$ cat src/rtl/key_evt_pkg.sv
// Shared definitions for the key event controller.
//   evt_type_e  : event type encoding presented on evt_type
//   key_state_e : per-key tracking FSM state encoding
//   evt_slot_t  : per-key pending event slot (valid + type)
//   cnt_width() : hold counter width sized for the longer of the two intervals
package key_evt_pkg;

  typedef enum logic [1:0] {
    EVT_PRESS   = 2'd0,
    EVT_RELEASE = 2'd1,
    EVT_LONG    = 2'd2,
    EVT_REPEAT  = 2'd3
  } evt_type_e;

  typedef enum logic [1:0] {
    ST_IDLE      = 2'd0,
    ST_HELD      = 2'd1,
    ST_LONG_HELD = 2'd2
  } key_state_e;

  typedef struct packed {
    logic      valid;
    evt_type_e typ;
  } evt_slot_t;

  function automatic int unsigned cnt_width(input int unsigned a, input int unsigned b);
    int unsigned m;
    m = (a > b) ? a : b;
    return (m > 1) ? $clog2(m) : 1;
  endfunction

endpackage

$ cat src/rtl/key_track.sv
// Per-key tracker: edge detect on the debounced level, IDLE/HELD/LONG_HELD
// FSM with hold counter, and a registered one-cycle event pulse.
// Ports:
//   clk, rst     : clock, synchronous active-high reset
//   i_key_level  : debounced key level, 1 = pressed
//   o_raise      : registered pulse, an event was raised this cycle
//   o_type       : type of the raised event (valid with o_raise)
module key_track
  import key_evt_pkg::*;
#(
  parameter int unsigned LONG_CYCLES   = 50_000_000,
  parameter int unsigned REPEAT_CYCLES = 10_000_000,
  parameter int unsigned CNT_W         = 26
) (
  input  logic      clk,
  input  logic      rst,
  input  logic      i_key_level,
  output logic      o_raise,
  output evt_type_e o_type
);

  localparam logic [CNT_W-1:0] LONG_LAST   = CNT_W'(LONG_CYCLES - 1);
  localparam logic [CNT_W-1:0] REPEAT_LAST = CNT_W'(REPEAT_CYCLES - 1);

  logic             r_key_q;
  key_state_e       r_state;
  key_state_e       w_state_nxt;
  logic [CNT_W-1:0] r_cnt;
  logic [CNT_W-1:0] w_cnt_nxt;
  logic             r_raise;
  logic             w_raise_nxt;
  evt_type_e        r_type;
  evt_type_e        w_type_nxt;
  logic             w_press;
  logic             w_release;

  assign w_press   = i_key_level & ~r_key_q;
  assign w_release = ~i_key_level & r_key_q;

  // State register, hold counter and registered event pulse
  always_ff @(posedge clk) begin
    if (rst) begin
      r_key_q <= 1'b0;
      r_state <= ST_IDLE;
      r_cnt   <= '0;
      r_raise <= 1'b0;
      r_type  <= EVT_PRESS;
    end else begin
      r_key_q <= i_key_level;
      r_state <= w_state_nxt;
      r_cnt   <= w_cnt_nxt;
      r_raise <= w_raise_nxt;
      r_type  <= w_type_nxt;
    end
  end

  // Next state; release is tested before terminal count so it wins a tie
  always_comb begin
    w_state_nxt = r_state;
    w_cnt_nxt   = r_cnt;
    w_raise_nxt = 1'b0;
    w_type_nxt  = EVT_PRESS;
    case (r_state)
      ST_IDLE: begin
        w_cnt_nxt = '0;
        if (w_press) begin
          w_state_nxt = ST_HELD;
          w_raise_nxt = 1'b1;
          w_type_nxt  = EVT_PRESS;
        end
      end
      ST_HELD: begin
        if (w_release) begin
          w_state_nxt = ST_IDLE;
          w_cnt_nxt   = '0;
          w_raise_nxt = 1'b1;
          w_type_nxt  = EVT_RELEASE;
        end else if (r_cnt == LONG_LAST) begin
          w_state_nxt = ST_LONG_HELD;
          w_cnt_nxt   = '0;
          w_raise_nxt = 1'b1;
          w_type_nxt  = EVT_LONG;
        end else begin
          w_cnt_nxt = r_cnt + CNT_W'(1);
        end
      end
      ST_LONG_HELD: begin
        if (w_release) begin
          w_state_nxt = ST_IDLE;
          w_cnt_nxt   = '0;
          w_raise_nxt = 1'b1;
          w_type_nxt  = EVT_RELEASE;
        end else if (r_cnt == REPEAT_LAST) begin
          w_cnt_nxt   = '0;
          w_raise_nxt = 1'b1;
          w_type_nxt  = EVT_REPEAT;
        end else begin
          w_cnt_nxt = r_cnt + CNT_W'(1);
        end
      end
      default: begin
        w_state_nxt = ST_IDLE;
        w_cnt_nxt   = '0;
      end
    endcase
  end

  assign o_raise = r_raise;
  assign o_type  = r_type;

endmodule

$ cat src/rtl/key_event_ctrl.sv
// Key event controller: one key_track per key feeds a one-deep pending slot;
// full slots are granted round-robin into a single valid/ready output register.
// Ports:
//   clk, rst   : clock, synchronous active-high reset
//   key_level  : debounced key levels, 1 = pressed
//   evt_valid  : output event valid
//   evt_ready  : consumer accepts the event
//   evt_key    : index of the key that raised the event
//   evt_type   : PRESS=0, RELEASE=1, LONG=2, REPEAT=3
//   overrun    : sticky, an event was dropped because its slot was full
module key_event_ctrl
  import key_evt_pkg::*;
#(
  parameter int unsigned NUM_KEYS      = 4,
  parameter int unsigned LONG_CYCLES   = 50_000_000,
  parameter int unsigned REPEAT_CYCLES = 10_000_000,
  localparam int unsigned KEY_W        = (NUM_KEYS > 1) ? $clog2(NUM_KEYS) : 1
) (
  input  logic                clk,
  input  logic                rst,
  input  logic [NUM_KEYS-1:0] key_level,
  output logic                evt_valid,
  input  logic                evt_ready,
  output logic [KEY_W-1:0]    evt_key,
  output logic [1:0]          evt_type,
  output logic                overrun
);

  localparam int unsigned CNT_W = cnt_width(LONG_CYCLES, REPEAT_CYCLES);

  logic [NUM_KEYS-1:0] w_raise;
  evt_type_e           w_raise_type [NUM_KEYS];
  evt_slot_t           r_slot       [NUM_KEYS];
  logic [NUM_KEYS-1:0] w_gnt;
  logic [NUM_KEYS-1:0] w_drop;
  logic [KEY_W-1:0]    w_gnt_idx;
  logic                w_any_full;
  logic                w_out_load;
  logic [KEY_W-1:0]    r_ptr;
  logic                r_evt_valid;
  logic [KEY_W-1:0]    r_evt_key;
  evt_type_e           r_evt_type;
  logic                r_overrun;

  for (genvar g = 0; g < NUM_KEYS; g++) begin : g_trk
    key_track #(
      .LONG_CYCLES  (LONG_CYCLES),
      .REPEAT_CYCLES(REPEAT_CYCLES),
      .CNT_W        (CNT_W)
    ) u_trk (
      .clk        (clk),
      .rst        (rst),
      .i_key_level(key_level[g]),
      .o_raise    (w_raise[g]),
      .o_type     (w_raise_type[g])
    );
  end

  // Output register can take a new event when empty or being drained
  assign w_out_load = ~r_evt_valid | evt_ready;

  // Round-robin search starting one past the last granted key
  always_comb begin : p_arb
    int unsigned idx;
    idx        = 0;
    w_any_full = 1'b0;
    w_gnt_idx  = r_ptr;
    w_gnt      = '0;
    for (int unsigned off = 1; off <= NUM_KEYS; off++) begin
      idx = (32'(r_ptr) + off) % NUM_KEYS;
      if (!w_any_full && r_slot[idx].valid) begin
        w_any_full = 1'b1;
        w_gnt_idx  = KEY_W'(idx);
      end
    end
    if (w_any_full && w_out_load) begin
      w_gnt[w_gnt_idx] = 1'b1;
    end
  end

  // A new event is lost only if its slot stays occupied this cycle
  always_comb begin
    w_drop = '0;
    for (int unsigned k = 0; k < NUM_KEYS; k++) begin
      w_drop[k] = w_raise[k] & r_slot[k].valid & ~w_gnt[k];
    end
  end

  // Pending slots, output register, pointer and overrun flag
  always_ff @(posedge clk) begin
    if (rst) begin
      r_evt_valid <= 1'b0;
      r_evt_key   <= '0;
      r_evt_type  <= EVT_PRESS;
      r_overrun   <= 1'b0;
      r_ptr       <= '0;
      for (int unsigned k = 0; k < NUM_KEYS; k++) begin
        r_slot[k] <= '0;
      end
    end else begin
      if (w_out_load) begin
        r_evt_valid <= w_any_full;
        if (w_any_full) begin
          r_evt_key  <= w_gnt_idx;
          r_evt_type <= r_slot[w_gnt_idx].typ;
          r_ptr      <= w_gnt_idx;
        end
      end
      for (int unsigned k = 0; k < NUM_KEYS; k++) begin
        if (w_raise[k] && (!r_slot[k].valid || w_gnt[k])) begin
          r_slot[k] <= '{valid: 1'b1, typ: w_raise_type[k]};
        end else if (w_gnt[k]) begin
          r_slot[k].valid <= 1'b0;
        end
      end
      if (|w_drop) begin
        r_overrun <= 1'b1;
      end
    end
  end

  assign evt_valid = r_evt_valid;
  assign evt_key   = r_evt_key;
  assign evt_type  = r_evt_type;
  assign overrun   = r_overrun;

endmodule
$ cat config.mk
export PLATFORM = ihp-sg13g2
export DESIGN_NAME = key_event_ctrl
export DESIGN_NICKNAME = d
export VERILOG_FILES = /design/src/rtl/key_evt_pkg.sv /design/src/rtl/key_track.sv /design/src/rtl/key_event_ctrl.sv
export SDC_FILE = /design/constraint.sdc
export NUM_CORES = 1
export LEC_CHECK = 0
export BUFFER_PORTS_ARGS = -buffer_cell sg13g2_buf_4
export CORE_ASPECT_RATIO = 0.75
export CORE_MARGIN = 35
export CORE_UTILIZATION = 30
export DETAILED_ROUTE_END_ITERATION = 8
export PLACE_DENSITY_LB_ADDON = 0.25
export SLEW_MARGIN = 20
export SYNTH_ARGS = -nofsm -noshare
export SYNTH_HDL_FRONTEND = slang
export SYNTH_HIERARCHICAL = 1
export SYNTH_SLANG_ARGS = --single-unit
$ cat constraint.sdc
create_clock -name clk -period 1.7 [get_ports clk]
set_clock_uncertainty 0.05 [all_clocks]
set_input_delay 0.17 -clock clk [delete_from_list [all_inputs] [get_ports clk]]
set_output_delay 0.17 -clock clk [all_outputs]
set_load 0.03 [all_outputs]
After elaboration in Yosys (flattened, before gate mapping)
Memory sizes are Yosys's and may differ from the RTL's. A register that Yosys moved wholly into a read port is not among the register bits.
Index checks and enable logic that the tools add are counted.
W data, S select, Z words.
{"block": "totals", "regBits": 132, "mem_bits_rw": 12, "in_bits": 7, "out_inout_bits": 6, "wordCells": 263, "memories": 1}
{"block": "classes", "add_sub_neg": 8, "order_cmp": 2, "n_eq_ne": 28, "muxes": 133, "bitwise": 38, "reduce_logical": 30}
{"name": "r_slot", "words": 4, "word_bits": 3, "rd": 9, "rd_clocked_by_memory_dff": 1, "wr": 4, "line": "key_event_ctrl.sv:33", "text": "evt_slot_t r_slot [NUM_KEYS];"}
{"operator": "$mux W26", "count": 16}
{"operator": "$pmux W26 S2", "count": 4}
{"operator": "$add A26 B1 Y26 const B", "count": 4}
{"operator": "$eq A26 B24 Y1 const B", "count": 4}
{"operator": "$eq A26 B26 Y1 const B", "count": 4}
{"operator": "$mux W2", "count": 36}
{"operator": "$mux W1", "count": 59}
{"operator": "$pmux W2 S3", "count": 4}
{"operator": "$and A1 B1 Y1", "count": 16}
{"operator": "$ne A2 B1 Y1 const B", "count": 8}
{"operator": "$pmux W2 S2", "count": 4}
{"operator": "$not A1 Y1", "count": 13}
{"operator": "$mux W3", "count": 4}
{"operator": "$ne A3 B1 Y1 const B", "count": 4}
{"operator": "$pmux W1 S3", "count": 4}
{"operator": "$reduce_and A3 Y1", "count": 4}
{"operator": "$logic_and A1 B1 Y1", "count": 9}
{"operator": "$or A1 B1 Y1", "count": 9}
{"operator": "$eq A2 B1 Y1 const B", "count": 4}
{"operator": "$eq A2 B2 Y1 const B", "count": 4}
{"operator": "$logic_not A2 Y1", "count": 4}
{"operator": "$logic_not A1 Y1", "count": 7}
{"operator": "$add A2 B1 Y2 const B", "count": 2}
{"operator": "$add A2 B2 Y2 const B", "count": 2}
{"operator": "other kinds (7)", "count": 10}

Logic depth before layout (Yosys ltp)
An unclocked memory read counts as a cell.
{"block": "logic_depth", "depth_word": 24, "mapped_depth": 7, "mapped_depth_nobuf": 6}

Modules after synthesis
The synthesis kept the hierarchy.
{"mod": "key_track (g_trk[0].u_trk ...)", "instances": 3, "cells_each": 181, "area_each_um2": 3104.4, "seq_area_each_um2": 1567.6}
{"mod": "key_track (g_trk[3].u_trk)", "instances": 1, "cells_each": 178, "area_each_um2": 3015.5, "seq_area_each_um2": 1567.6}
{"mod": "key_event_ctrl", "instances": 1, "cells_each": 156, "area_each_um2": 2409.4, "seq_area_each_um2": 979.8}

Worst setup path after synthesis
Ideal clock, no wire load.
{"block": "synth_timing", "kind": "register to register", "startpoint": "reg evt_key[0] (netlist name)", "endpoint": "mem r_slot[0][0] in the netlist's numbering", "setup_ns": 0.122, "arrival_time_ns": 1.199, "t_required_ns": 1.528, "slack_ns": 0.330, "stages_incl_launch_ff": 8, "path_buffers": 1, "period_less_slack_ns": 1.370, "cell_sequence": "dfrbpq_1 > buf_4 > nand2b_1 > a22oi_1 > o21ai_1 > nand2_1 > o21ai_1 > mux2_1"}
{"element": "end: declaration", "line": "key_event_ctrl.sv:33"}

Worst setup path after layout
{"block": "layout_timing", "startpoint": "reg g_trk[3].u_trk.r_cnt[0]", "endpoint": "reg g_trk[3].u_trk.r_cnt[12]"}
{"block": "layout_via", "elab_chain_cells": 4, "word_cells_on_any_way": 8, "cone_classes": "add/sub: 1; eq/ne: 2; mux: 5"}
{"element": "start: declaration", "line": "key_track.sv:28", "text": "logic [CNT_W-1:0] r_cnt;"}
{"element": "start signal: assignment", "line": "key_track.sv:51", "text": "r_cnt <= w_cnt_nxt;"}
{"element": "$add A26 B1 Y26 (tied with other cells)", "line": "key_track.sv:84, key_track.sv:98"}
{"element": "$mux W26 (on tied branches)", "line": "key_track.sv:93, key_track.sv:78"}
{"element": "$mux W26 (on tied branches)", "line": "key_track.sv:88, key_track.sv:73"}
{"element": "$pmux W26 S2 *", "line": "key_track.sv:63", "text": "case (r_state)"}
Mark *: on every way between the ends. The rest lies on a longest branch, timed or not.
A chain may end at the register's enable or synchronous reset.

==> summary.md <==
| Metric | Value |
|---|---|
| CTS H-tree depth | 5 |
| Clock buffer depth | 3 |
| DR DRC count | 0 |
| Power density over cell area | 557 nW/µm² |
| Clk slew on worst S/H paths | 0.02 ns |
| N_diodes | 0 |
| Die area | 85400 µm² |
| Critical Path Fanout Max | 6 |
| Vias in the first global route | 6519 |
| Pre-Repair DR Iteration Count | 4 |
| Die W | 326 µm |
| Mux cell area share after synthesis | 0.0149 |
| Sinks on Clock Net | 148 |
| Global route overflow | 0 |
| Worst Max-Slew Pin Slew | 0.377 ns |
| Clock latency on the worst-skew pair | 0.38 ns |
| Critical path arrival | 1.70 ns |
| Cells after Synth | 877 |
| GR Util All Layers | 0.0369 |
| Logic pwr share | 0.081 |
| Metal2 Wirelength | 11500 µm |
| First-pass GRT wire length | 38400 µm |
| Outcome | complete, but fails checks |
| CP Class | register to register |
| Power Internal | 0.00797 W |
| Failing checks | max-fanout violations |
| Metal2 usage | 0.0782 |
| Nets | 1100 |
| Most common flop cell mapped by yosys | dfrbpq_1 |
| GP Congestion | 0.456 |
| Power Total | 0.00978 W |
| Synth Warn # | 7 |
| Post-route ant nets | 0 |
| Min Clock Period, post-route | 1.52 ns |
| Metal3 WL post-DR | 11800 µm |
| Library cells used by synthesis | 38 |
| Final wirelength | 23600 µm |
| Io pins | 13 |
| Max Cap Viol | 0 |
| GR Util Metal4 | 0 |
| Sequential share of power | 0.503 |
| Largest family of logic cells by synthesized area | simple AND/OR/NAND/NOR gates |
| Pins over their fanout limit | 1 |
| Net Sw Frac | 0.184 |
| Post-synthesis compound-gate area fraction | 0.0587 |
| Well Taps | 0 |
| Core area | 48400 µm² |
| CTS tree | done |
| Initial antenna violation count | 0 |
| Layout Area Growth over Synthesis | 19.1% |
| Clock power frac | 0.415 |
| Port Buffer Count | 12 |
| Max Freq | 0.658 GHz |
| Starting DRT DRC Count | 210 |
| Number of setup violations in the final report | 0 |
| Layout Cells excl Fill | 1103 |
| Synth Area per Inst | 16.8 µm² |
| Number of synthesized register bits | 148 |
| Critical path capture point type | register |
| Peak supply drop | 6.39 mV |
| Share of layout cells above drive strength 1 | 0.0816 |
| Final period utilization | 0.894 |
| Placed instance count | 1037 |
| Post-Place Worst Slack | 0.165 ns |
| Starting Density | 0.305 |
| Simple-Gate Fraction of Synth Area | 0.306 |
| Register area share after synthesis | 0.492 |
| P_leak | 2000 nW |
| Metal3 GRT Util | 0.0697 |
| Setup slack after layout | 0.181 ns |
| WL Metal4 | 245 µm |
| Fraction of synthesized cell area in xor and xnor cells | 0.0985 |
| Routed len/inst | 21.4 µm |
| Net Switching | 0.00180 W |
| Total CTS buffers | 49 |
| Gr busiest metal | Metal2 |
| Post-DP HPWL | 17700 µm |
| WP data required | 1.88 ns |
| Vias/cell | 5.67 |
| Via Count | 6256 |
| Worst Hold Class | input port to register |
| Post-synthesis cell area | 14700 µm² |
| Type of origin of the critical path | register |
| Root Driver | buf_8 |
| Rows | 50 |
| Die Height | 262 µm |
| Pins over their slew limit | 0 |
| Max_slew headroom | 0.850 |
| Endpoints failing hold | 0 |
| Largest net degree at the start of global routing | 17 |
-- final timing paths --
path / from / end / slack (ns) / cells past startpoint
worst min register to register: g_trk[3].u_trk/o_raise / r_slot[3][2] / 0.26 / 2
worst max register to register: g_trk[3].u_trk/r_cnt[0] / g_trk[3].u_trk/r_cnt[12] / 0.18 / 5
worst max-delay path: g_trk[3].u_trk/r_cnt[0] / g_trk[3].u_trk/r_cnt[12] / 0.18 / 5
worst min-delay path: key_level[0] / g_trk[0].u_trk/r_state[0] / 0.03 / 4
-- routing by layer --
| layer | part of all wire | up-vias |
|---|---|---|
| Metal1 | - | 3444 |
| Metal2 | 0.49 | 2748 |
| Metal3 | 0.50 | 64 |
| Metal4 | 0.010 | 0 |
| Metal5 | 0 | - |
-- kinds of logic after synthesis --
| kind of cell | Yosys count |
|---|---|
| XOR/XNOR | 100 |
| AND/OR/NAND/NOR | 478 |
| multiplexers | 11 |
| other | 5 |
| buffers and inverters | 50 |
| AO/OA/AOI/OAI | 85 |
| flip-flops | 148 |
-- through the flow --
step | util | TNS, ns | hold WS (ns) | cell area (µm²)
floorplan | - | 0 | 0.173 | 15800
global placement | 0.329 | 0 | 0.253 | 15900
detailed placement | 0.329 | 0 | 0.258 | 15900
CTS | 0.363 | 0 | 0.00481 | 17500
global route | 0.363 | -0.00719 | 0.0171 | 17600
finish | 0.363 | 0 | 0.0320 | 17600
-- layout make-up --
cell class	count	area, µm²
Clock buffer	49	1500
Clock inverter	12	65.3
Fill cell	3098	30800
Inverter	29	158
Multi-Input combinational cell	674	7050
Sequential cell	148	7250
Tie cell	148	1070
Timing Repair Buffer	43	448
-- what timing repair did --
action	4_1_cts	5_1_grt
endpoints found under the hold margin	6	0
hold buffers	5	0
setup buffers	0	0
gates resized for setup	0	1
setup endpoints to repair	0	1
-- flip-flops by register name, indices dropped and copies added, names as in the netlist, named ones only --
| name | cells |
|---|---|
| evt_key | 2 |
| evt_type | 2 |
| evt_valid | 1 |
| g_trk.u_trk/o_raise | 4 |
| g_trk.u_trk/o_type | 8 |
| g_trk.u_trk/r_cnt | 104 |
| g_trk.u_trk/r_key_q | 4 |
| g_trk.u_trk/r_state | 8 |
| overrun | 1 |
| r_slot | 12 |
-- power by group through the flow --
stage / Combinational [W] / Clock [W] / Sequential, W
finish: 0.000796 / 0.00406 / 0.00492
CTS: 0.000789 / 0.00414 / 0.00492
floorplan: 0.000537 / 0 / 0.00498
global route: 0.000881 / 0.00431 / 0.00493
detailed placement: 0.000777 / 0 / 0.00496
global placement: 0.000782 / 0 / 0.00496
-- cells in the mapped netlist (all sizes together), types with 16 or more instances --
cell type,instances,area share
xor2,51,0.050
and4,21,0.021
nand2,53,0.026
nor4,32,0.030
inv,29,0.011
and3,16,0.014
nand3,39,0.024
a21oi,45,0.030
nor3,26,0.017
nor2b,34,0.021
and2,17,0.011
dfrbpq,148,0.49
or2,18,0.011
xnor2,49,0.048
nor2,135,0.066
nand2b,34,0.021
nand4,38,0.028
buf,21,0.017
o21ai,21,0.013
-- placed cells by master (no fill, tap or decap), types with 22 or more instances in the layout --
cell and count:
a21oi_1 40, buf_1 24, buf_8 33, dfrbpq_1 148, inv_1 41, nand2_1 53
nand2b_1 33, nand3_1 39, nand4_1 38, nor2_1 135, nor2b_1 34, nor3_1 24
nor4_1 22, tiehi 148, xnor2_1 49, xor2_1 51
-- critical path, stage by stage, from the launching register on --
cell and delay, ns:
dfrbpq_1 0.23, and4_1 0.26, nand4_1 0.21, or4_1 0.30, a22oi_1 0.24, nor2_1 0.08
Power figures use the tool's default switching activity.
